## src/rtl/spi_master_param_if.sv

```systemverilog
// Handshake and serial bus bundle for spi_master_param.
// The master modport is the DUT view and the slave modport is the controller/peripheral view.
interface spi_master_param_if #(
    parameter int DATA_WIDTH = 8,
    parameter int NUM_CS     = 1
);
    localparam int SEL_W = (NUM_CS > 1) ? $clog2(NUM_CS) : 1;

    logic [DATA_WIDTH-1:0] DATA;
    logic [SEL_W-1:0]      SEL;
    logic                  HOLD;
    logic                  TRG;
    logic                  RDY;
    logic [DATA_WIDTH-1:0] DATA_OUT;
    logic                  DONE;
    logic                  MOSI;
    logic                  MISO;
    logic                  SCK;
    logic [NUM_CS-1:0]     CS_N;

    modport master (
        input  DATA, SEL, HOLD, TRG, MISO,
        output RDY, DATA_OUT, DONE, MOSI, SCK, CS_N
    );

    modport slave (
        output DATA, SEL, HOLD, TRG, MISO,
        input  RDY, DATA_OUT, DONE, MOSI, SCK, CS_N
    );
endinterface

```

## src/rtl/spi_master_param.sv

```systemverilog
// Parametrised full-duplex SPI master: one word per TRG/RDY handshake,
// configurable SCK divider, CPOL/CPHA, bit order and chip-select hold for bursts.
module spi_master_param #(
    parameter int DATA_WIDTH = 8,
    parameter int NUM_CS     = 1,
    parameter int CLK_DIV    = 1,
    parameter bit CPOL       = 1'b0,
    parameter bit CPHA       = 1'b0,
    parameter bit MSB_FIRST  = 1'b1
) (
    input  logic                 CLK,
    input  logic                 RESET_N,
    spi_master_param_if.master   bus
);
    localparam int DIV_W  = (CLK_DIV > 1) ? $clog2(CLK_DIV) : 1;
    localparam int LAST   = 2 * DATA_WIDTH;
    localparam int EDGE_W = $clog2(LAST + 2);

    typedef enum logic [1:0] {IDLE, LEAD, SHIFT, TRAIL} state_t;

    state_t                r_state;
    logic [DIV_W-1:0]      r_div;
    logic [EDGE_W-1:0]     r_edge;
    logic [DATA_WIDTH-1:0] r_tx;
    logic [DATA_WIDTH-1:0] r_rx;
    logic [DATA_WIDTH-1:0] r_dout;
    logic [NUM_CS-1:0]     r_cs_n;
    logic                  r_hold;
    logic                  r_samp;
    logic                  r_rdy;
    logic                  r_done;
    logic                  r_mosi;
    logic                  r_sck;

    logic                  w_tick;
    logic [EDGE_W-1:0]     w_k;
    logic                  w_sample_edge;
    logic [DATA_WIDTH-1:0] w_rx_next;
    logic [DATA_WIDTH-1:0] w_tx_sh;
    logic                  w_tx_bit;
    logic                  w_tx_sh_bit;
    logic                  w_first_bit;
    logic [NUM_CS-1:0]     w_cs_sel;

    assign w_tick = (r_div == DIV_W'(CLK_DIV - 1));
    assign w_k    = r_edge + 1'b1;
    // A sampling SCK edge is seen on the pin one cycle later; r_samp delays the MISO capture to match.
    assign w_sample_edge = (r_state != IDLE) && w_tick && (w_k <= EDGE_W'(LAST)) && (w_k[0] == ~CPHA);
    assign w_rx_next = !r_samp ? r_rx :
                       MSB_FIRST ? {r_rx[DATA_WIDTH-2:0], bus.MISO} : {bus.MISO, r_rx[DATA_WIDTH-1:1]};

    assign w_tx_sh     = MSB_FIRST ? (r_tx << 1) : (r_tx >> 1);
    assign w_tx_bit    = MSB_FIRST ? r_tx[DATA_WIDTH-1] : r_tx[0];
    assign w_tx_sh_bit = MSB_FIRST ? w_tx_sh[DATA_WIDTH-1] : w_tx_sh[0];
    assign w_first_bit = MSB_FIRST ? bus.DATA[DATA_WIDTH-1] : bus.DATA[0];

    // Out-of-range SEL leaves every chip select deasserted.
    always_comb begin
        w_cs_sel = '1;
        for (int i = 0; i < NUM_CS; i++) w_cs_sel[i] = (int'(bus.SEL) != i);
    end

    always_ff @(posedge CLK or negedge RESET_N) begin
        if (!RESET_N) begin
            r_state <= IDLE;
            r_div   <= '0;
            r_edge  <= '0;
            r_tx    <= '0;
            r_rx    <= '0;
            r_dout  <= '0;
            r_cs_n  <= '1;
            r_hold  <= 1'b0;
            r_samp  <= 1'b0;
            r_rdy   <= 1'b0;
            r_done  <= 1'b0;
            r_mosi  <= 1'b0;
            r_sck   <= CPOL;
        end else begin
            r_done <= 1'b0;
            r_samp <= w_sample_edge;
            r_rx   <= w_rx_next;
            case (r_state)
                IDLE: begin
                    if (r_rdy && bus.TRG) begin
                        r_rdy   <= 1'b0;
                        r_tx    <= bus.DATA;
                        r_hold  <= bus.HOLD;
                        r_cs_n  <= w_cs_sel;
                        r_mosi  <= (CPHA == 1'b0) ? w_first_bit : 1'b0;
                        r_div   <= '0;
                        r_edge  <= '0;
                        r_state <= LEAD;
                    end else begin
                        r_rdy <= 1'b1;
                    end
                end
                default: begin
                    if (!w_tick) begin
                        r_div <= r_div + 1'b1;
                    end else begin
                        r_div  <= '0;
                        r_edge <= w_k;
                        if (w_k == EDGE_W'(LAST + 1)) begin
                            r_dout  <= w_rx_next;
                            r_done  <= 1'b1;
                            r_rdy   <= 1'b1;
                            r_mosi  <= 1'b0;
                            r_state <= IDLE;
                            if (!r_hold) r_cs_n <= '1;
                        end else begin
                            r_sck <= ~r_sck;
                            if (w_k == EDGE_W'(1))    r_state <= SHIFT;
                            if (w_k == EDGE_W'(LAST)) r_state <= TRAIL;
                            if (CPHA == 1'b0) begin
                                if (!w_k[0] && (w_k != EDGE_W'(LAST))) begin
                                    r_tx   <= w_tx_sh;
                                    r_mosi <= w_tx_sh_bit;
                                end
                            end else if (w_k[0]) begin
                                r_tx   <= w_tx_sh;
                                r_mosi <= w_tx_bit;
                            end
                        end
                    end
                end
            endcase
        end
    end

    assign bus.RDY      = r_rdy;
    assign bus.DONE     = r_done;
    assign bus.DATA_OUT = r_dout;
    assign bus.MOSI     = r_mosi;
    assign bus.SCK      = r_sck;
    assign bus.CS_N     = r_cs_n;
endmodule

```

## src/flat_wrapper.sv

```systemverilog
// flat-port wrapper written by rule: the top's interface ports become plain ports
module spi_master_param_flat 
#(
    parameter int DATA_WIDTH = 8,
    parameter int NUM_CS     = 1,
    parameter int CLK_DIV    = 1,
    parameter bit CPOL       = 1'b0,
    parameter bit CPHA       = 1'b0,
    parameter bit MSB_FIRST  = 1'b1
)
  (CLK, RESET_N, bus_DATA, bus_SEL, bus_HOLD, bus_TRG, bus_MISO, bus_RDY, bus_DATA_OUT, bus_DONE, bus_MOSI, bus_SCK, bus_CS_N);
  spi_master_param_if #(.DATA_WIDTH(DATA_WIDTH), .NUM_CS(NUM_CS)) bus_i ();
  input  logic CLK;
  input  logic RESET_N;
  input wire logic [$bits(bus_i.DATA)-1:0] bus_DATA;
  input wire logic [$bits(bus_i.SEL)-1:0] bus_SEL;
  input wire logic [$bits(bus_i.HOLD)-1:0] bus_HOLD;
  input wire logic [$bits(bus_i.TRG)-1:0] bus_TRG;
  input wire logic [$bits(bus_i.MISO)-1:0] bus_MISO;
  output wire logic [$bits(bus_i.RDY)-1:0] bus_RDY;
  output wire logic [$bits(bus_i.DATA_OUT)-1:0] bus_DATA_OUT;
  output wire logic [$bits(bus_i.DONE)-1:0] bus_DONE;
  output wire logic [$bits(bus_i.MOSI)-1:0] bus_MOSI;
  output wire logic [$bits(bus_i.SCK)-1:0] bus_SCK;
  output wire logic [$bits(bus_i.CS_N)-1:0] bus_CS_N;
  assign bus_i.DATA = bus_DATA;
  assign bus_i.SEL = bus_SEL;
  assign bus_i.HOLD = bus_HOLD;
  assign bus_i.TRG = bus_TRG;
  assign bus_i.MISO = bus_MISO;
  assign bus_RDY = bus_i.RDY;
  assign bus_DATA_OUT = bus_i.DATA_OUT;
  assign bus_DONE = bus_i.DONE;
  assign bus_MOSI = bus_i.MOSI;
  assign bus_SCK = bus_i.SCK;
  assign bus_CS_N = bus_i.CS_N;
  spi_master_param #(.DATA_WIDTH(DATA_WIDTH), .NUM_CS(NUM_CS), .CLK_DIV(CLK_DIV), .CPOL(CPOL), .CPHA(CPHA), .MSB_FIRST(MSB_FIRST)) u_core (.CLK(CLK), .RESET_N(RESET_N), .bus(bus_i));
endmodule
```

## config.mk

```make
export PLATFORM = asap7
export DESIGN_NAME = spi_master_param_flat
export DESIGN_NICKNAME = d
export VERILOG_FILES = /design/src/rtl/spi_master_param_if.sv /design/src/rtl/spi_master_param.sv /design/src/flat_wrapper.sv
export SDC_FILE = /design/constraint.sdc
export NUM_CORES = 1
export LEC_CHECK = 0
export BUFFER_PORTS_ARGS = -buffer_cell BUFx4_ASAP7_75t_R
export CAP_MARGIN = 20
export CORE_AREA = 1 1 9.2 9.4
export CORNER = TC
export CTS_BUF_LIST = BUFx4_ASAP7_75t_R
export DETAILED_ROUTE_END_ITERATION = 16
export DIE_AREA = 0 0 10.2 10.4
export SKIP_CTS_REPAIR_TIMING = 1
export SLEW_MARGIN = 30
export SYNTH_ARGS = -nofsm -noshare
export SYNTH_HDL_FRONTEND = slang
export SYNTH_SLANG_ARGS = --single-unit
```

## constraint.sdc

```tcl
# times in ps, capacitances in fF
create_clock -name CLK -period 340 [get_ports CLK]
set_input_delay 34 -clock CLK [delete_from_list [all_inputs] [get_ports CLK]]
set_output_delay 34 -clock CLK [all_outputs]
set_load 1 [all_outputs]
```

==> flow_summary_export.csv, run 1 <==
group,metric,value,unit
final_layout,final_util,0.4912,
pwr,irDropWorstVdd,3.660,mV
worst_setup_path,endpoint_kind,"flop",
worst_setup_path,crit_path_start_kind,"flop",
sta,fmax,3957,MHz
route,wl_m3,193,um
route,wire_per_inst,1.377,um
pwr,p_leak,21.17,nW
place,gp_congestion,0.5076,
sta,tns,0,ps
global_route,grt_max_degree,38,
global_route,m3_usage,0.09578,
route,vias,1661,
yosys,ys_async_sr_fraction,1.000,
pwr,p_total,0.6485,mW
die,design.core.area,66.05,um^2
yosys,ys_ff_latch,37,
worst_hold_path,hold_class,"input port to asynchronous set/reset pin",
route,wl_m4,36,um
run,cap_violations,0,
final_layout,antenna_cells,0,
route,vias_per_cell,5.593,
worst_setup_path,arrival,292,ps
yosys,synth-simple-area-share,0.1690,
global_route,grt.total_usage,0.05093,
die,start_util,0.3892,
global_route,grtUsagem2,0.1124,
clock_tree,cts_buffers,5,
yosys,yosysWarnings,1,
global_route,grt_pass1_wl,688,um
global_route,overflow,0,
sta,worstMarginPinSlew,93.67,ps
final_layout,fin_cells,297,
final_layout,drive_gt1_frac,0.3165,
die,fp.dieArea,106.1,um^2
clock_tree,htree_levels,2,
yosys,ys_seq_area_frac,0.5457,
die,die-height,10.40,um
clock_tree,clk_latency,56,ps
die,die_x,10.20,um
sta,hold_viol,0,
sta,whs,3.715,ps
pwr,power.density,19990,nW/um^2
yosys,syn_inst,167,
yosys,synth_cell_types,28,
yosys,synth_comb_area_leader,"compound AO/OA/AOI/OAI gates",
global_route,grt_pass1_vias,1584,
sta,drv_slew,0,
yosys,synth-xor-area-share,0.006239,
sta,rsz0062_at_grt,"no",
place,dp.cells,287,
place,placedInstanceArea,31.57,um^2
global_route,grtUsagem4,0.02634,
final_layout,final_area,32.44,um^2
route,wirelength_m2,165,um
worst_setup_path,cp.required,379,ps
die,rows,30,
yosys,synthAdderAreaFrac,0,
outcome,status,"completed",
clock_tree,cts.sinks,37,
clock_tree,clockBufferDepth,2,
global_route,busiest_layer,"M2",
sta,maxSlewHeadroom,0.7073,
yosys,synth.avg_cell_area,0.1539,um^2
route,ant_nets,0,
yosys,synthesis.area,25.71,um^2
clock_tree,cts-root-buf,"BUFx4",
place,dpl.hpwl,307.3,um
route,first_iter_violations,55,
route,drt-total-wl,409,um
yosys,synthFlopType,"DFFASRHQNx1",
sta,fin_ws,87.28,ps
worst_setup_path,crit_type,"flop to flop",
worst_setup_path,worstPathMaxFanout,10,
clock_tree,cts.reportedPaths.clkPinSlew,23,ps
yosys,synth_compound_area_frac,0.2189,
sta,timing.final.crit_share,0.7433,
final_layout,area_growth_syn_to_layout,26.20,%
place,portBuffers,26,
final_layout,nets,250,
route,drc,0,
place,place_ws,90.43,ps
sta,period_minus_slack,252.7,ps
sta,final-setup-viol-count,0,
die,ioPinCount,27,
sta,finClkSkew,3.352,ps
clock_tree,cts_tree,"done",
route,first_pass_iters,2,
[where the power goes]
| group | total (mW) | switching (mW) | internal [mW] | leakage, nW |
|---|---|---|---|---|
| clock | 0.0753 | 0.0453 | 0.0300 | 0.827 |
| combinational | 0.313 | 0.154 | 0.159 | 13.7 |
| sequential | 0.260 | 0.0431 | 0.217 | 6.63 |
| total | 0.648 | 0.243 | 0.406 | 21.2 |
[state kept, by name, summed over array words and instances, names as in the netlist]
name                 flops
u_core.bus.DATA_OUT      8
u_core.r_rx              8
u_core.r_tx              7
u_core.r_edge            5
u_core.r_state           2
u_core.bus.CS_N          1
u_core.bus.DONE          1
u_core.bus.MOSI          1
u_core.bus.RDY           1
u_core.bus.SCK           1
u_core.r_hold            1
u_core.r_samp            1
[final cells by class]
type | instances | area, um^2
inverter | 25 | 1.123
fill | 371 | 33.61
sequential | 37 | 14.03
tie | 37 | 1.618
multi-input combinational | 99 | 10.13
clock buffer | 5 | 0.5103
tap | 60 | 1.750
timing repair buffer | 31 | 3.062
clock inverter | 3 | 0.2187
[layer usage]
layer,share of wire,up-vias
M1,-,647
M2,0.40,939
M3,0.47,59
M4,0.088,16
M5,0.034,0
M6,0,0
M7,0,-
[cells in the mapped netlist, drive strengths merged (2+ instances only)]
cell type  count  area share
NAND2          7       0.026
AND3           8       0.027
AOI21         12       0.054
DFFASRHQN     37        0.55
INV           25       0.044
OAI21          4       0.018
AND2          16       0.054
OA211          2      0.0091
AND4           2      0.0085
AO21          20       0.068
OR3            3       0.010
OA21           9       0.036
BUF            5       0.015
NOR2           7       0.024
[worst max-delay path, cell delays in order, from the launching register on]
cell and delay (ps):
DFFASRHQNx1 85, AND4x2 59, NAND3x2 24, INVx3 24
AND2x2 24, AO21x1 15
[layout by cell type, fill, tap and decap left out, drive strengths merged]
master / n
OA31: 1
OR3: 3
OAI22: 1
OR4: 1
DFFASRHQN: 37
AO32: 1
AND2: 16
XNOR2: 1
OA211: 2
NAND3: 1
AOI21: 12
AND4: 2
OA22: 1
TIEHI: 37
AO21: 20
NAND2: 7
AND3: 8
AO31: 1
NOR2: 7
OR2: 1
INV: 28
OA21: 9
BUF: 36
OAI21: 4
[kinds of logic after synthesis]
| group | Yosys count |
|---|---|
| and+or+nand+nor | 46 |
| AOI/OAI and AO/OA | 52 |
| other | 1 |
| DFF | 37 |
| xor gates and xnor gates | 1 |
| buffers and inverters | 30 |
[worst paths after layout]
path | startpoint | endpoint | slack, ps | depth (start not counted)
worst max-delay path | u_core.r_edge[0]$_DFFE_PN0P_ | u_core.bus.DATA_OUT[6]$_DFFE_PN0P_ | 87 | 5
worst min-delay path | RESET_N | u_core.r_tx[2]$_DFFE_PN0P_ | 4 | 2
worst max register to register | u_core.r_edge[0]$_DFFE_PN0P_ | u_core.bus.DATA_OUT[6]$_DFFE_PN0P_ | 87 | 5
worst min register to register | u_core.r_rx[6]$_DFF_PN0_ | u_core.r_rx[7]$_DFF_PN0_ | 56 | 1
max in group asynchronous | RESET_N | u_core.bus.CS_N$_DFFE_PN1P_ | 287 | 2
min in group CLK | bus_HOLD | u_core.r_hold$_DFFE_PN0P_ | 5 | 2
No activity file was read; power rests on OpenSTA's default activity.
==> run 2, diff against run 1 <==
Clock period 340 ps to 232 ps, I/O delays scaled along.
==> run 2 against run 1 <==
Compared with the run above:
- via count up 7.2%
- clock-buffer cell count unchanged
- largest power group unchanged
- first-iteration DRC count down 7.3%
==> flow_summary_export.csv, run 2 (same netlist as run 1, synthesis figures left out) <==
group,metric,value,unit
route,first_pass_iters,3,
worst_setup_path,crit_type,"flop to flop",
clock_tree,cts.reportedPaths.clkPinSlew,24,ps
worst_setup_path,path_buf_inv,0,
sta,fin_ws,3.363,ps
final_layout,multiInputGateArea,10.15,um^2
clock_tree,clockBufferDepth,2,
final_layout,fin_cells,319,
die,design.core.area,66.05,um^2
worst_setup_path,crit_chain,"AND4x2, AO21x1, OA211x2, OA22x2",
die,die-height,10.40,um
worst_hold_path,hold_class,"input port to asynchronous set/reset pin",
sta,timing.final.crit_share,0.9855,
place,portBuffers,26,
worst_setup_path,r2r-end,"u_core.bus.CS_N$_DFFE_PN1P_",
worst_setup_path,reg2regPathDepth,4,
sta,whs,2.311,ps
die,start_util,0.3892,
outcome,status,"completed",
sta,final-setup-viol-count,0,
die,ioPinCount,27,
final_layout,area_growth_syn_to_layout,34.20,%
sta,tns,0,ps
route,drt-total-wl,460,um
sta,period_minus_slack,228.6,ps
route,vias_per_cell,5.583,
clock_tree,cts_buffers,5,
pwr,p_leak,24.15,nW
global_route,grt.total_usage,0.05577,
worst_setup_path,endpoint_kind,"flop",
worst_setup_path,crit_family,"compound AO/OA/AOI/OAI gates",
die,rows,30,
sta,finClkSkew,3.966,ps
route,drc,0,
die,die_x,10.20,um
global_route,overflow,0,
route,ant_nets,0,
pwr,irDropWorstVdd,6.727,mV
sta,rsz0062_at_grt,"yes",
sta,maxSlewHeadroom,0.7521,
worst_setup_path,slowest_stage,"DFFASRHQNx1",
worst_setup_path,r2r_slack,3,ps
worst_setup_path,worstPathMaxFanout,5,
final_layout,final_cell_mix,"DFFASRHQNx1 (37), TIEHIx1 (37), BUFx4 (31)",
place,gp_congestion,0.5521,
clock_tree,clk_latency,56,ps
global_route,grt_pass1_wl,743,um
sta,drv_slew,0,
run,cap_violations,0,
clock_tree,cts_tree,"done",
worst_setup_path,cpPeakStageDelay,77,ps
place,place_ws,4.516,ps
clock_tree,cts-root-buf,"BUFx4",
final_layout,nets,272,
sta,worstMarginPinSlew,79.34,ps
worst_setup_path,crit_path_start_kind,"flop",
pwr,power.density,30110,nW/um^2
global_route,grt_max_degree,38,
die,fp.dieArea,106.1,um^2
worst_setup_path,reg2reg_from,"u_core.r_edge[1]$_DFFE_PN0P_",
sta,hold_viol,0,
final_layout,final_util,0.5223,
final_layout,final-seq-area,14.03,um^2
clock_tree,htree_levels,2,
route,first_iter_violations,51,
place,dpl.hpwl,331,um
sta,fmax,4374,MHz
final_layout,drive_gt1_frac,0.3784,
final_layout,num-fill-cells,357,
place,dp.cells,297,
global_route,grt_pass1_vias,1642,
final_layout,antenna_cells,0,
clock_tree,cts.sinks,37,
route,vias,1781,
route,wire_per_inst,1.442,um
worst_setup_path,cp.required,272,ps
worst_setup_path,arrival,268,ps
## run 2: changes by cell type in the layout (fill, tap and decap cells not counted), sizes merged
cell	before	now
BUF	36	58
## run 2: routing by layer
metal  vias up  routed length, um  GRT usage
M2        1003                177     0.1176
M6           0                  0          0
M1         691                  -          -
M5           0                 13    0.01725
M7           -                  0          0
M4          18                 34    0.02476
M3          69                234     0.1138
## run 2: worst max path at each step
stage	from	to	slack, ps	cells past startpoint
floorplan	u_core.r_state[0]$_DFFE_PN0P_	u_core.r_tx[5]$_DFFE_PN0P_	0.5	5
global placement	u_core.r_state[1]$_DFFE_PN0P_	u_core.r_tx[6]$_DFFE_PN0P_	3	6
detailed placement	u_core.r_state[1]$_DFFE_PN0P_	u_core.r_tx[6]$_DFFE_PN0P_	5	6
CTS	u_core.r_edge[1]$_DFFE_PN0P_	u_core.bus.CS_N$_DFFE_PN1P_	-0.6	4
global route	u_core.r_state[1]$_DFFE_PN0P_	u_core.r_tx[6]$_DFFE_PN0P_	-1	6
finish	u_core.r_edge[1]$_DFFE_PN0P_	u_core.bus.CS_N$_DFFE_PN1P_	3	4
## run 2: area by class of cell
cell class | instances | area share
Sequential cell | 37 | 0.4066
Tie cell | 37 | 0.04691
Multi-Input combinational cell | 99 | 0.2942
Timing Repair Buffer | 53 | 0.1479
Inverter | 25 | 0.03254
Clock buffer | 5 | 0.01479
Clock inverter | 3 | 0.006340
Tap cell | 60 | 0.05072
## run 2: worst min-delay path, cell delays in order
cell	delay, ps
BUFx2	13
BUFx2	15
BUFx4	37
## run 2: where the power goes
group          internal, mW  total, mW  switching, mW
Combinational         0.299      0.560          0.261
Clock                0.0440      0.112         0.0675
Sequential            0.317      0.367         0.0498
Total                 0.660       1.04          0.378
## run 2: through the flow
step           total power, mW  instance area (um^2)
6_report                 1.039                 34.50
5_1_grt                  1.081                 34.50
4_1_cts                  1.002                 33.29
3_5_place_dp            0.8903                 32.56
3_3_place_gp            0.8866                 32.56
2_1_floorplan           0.7501                 27.28
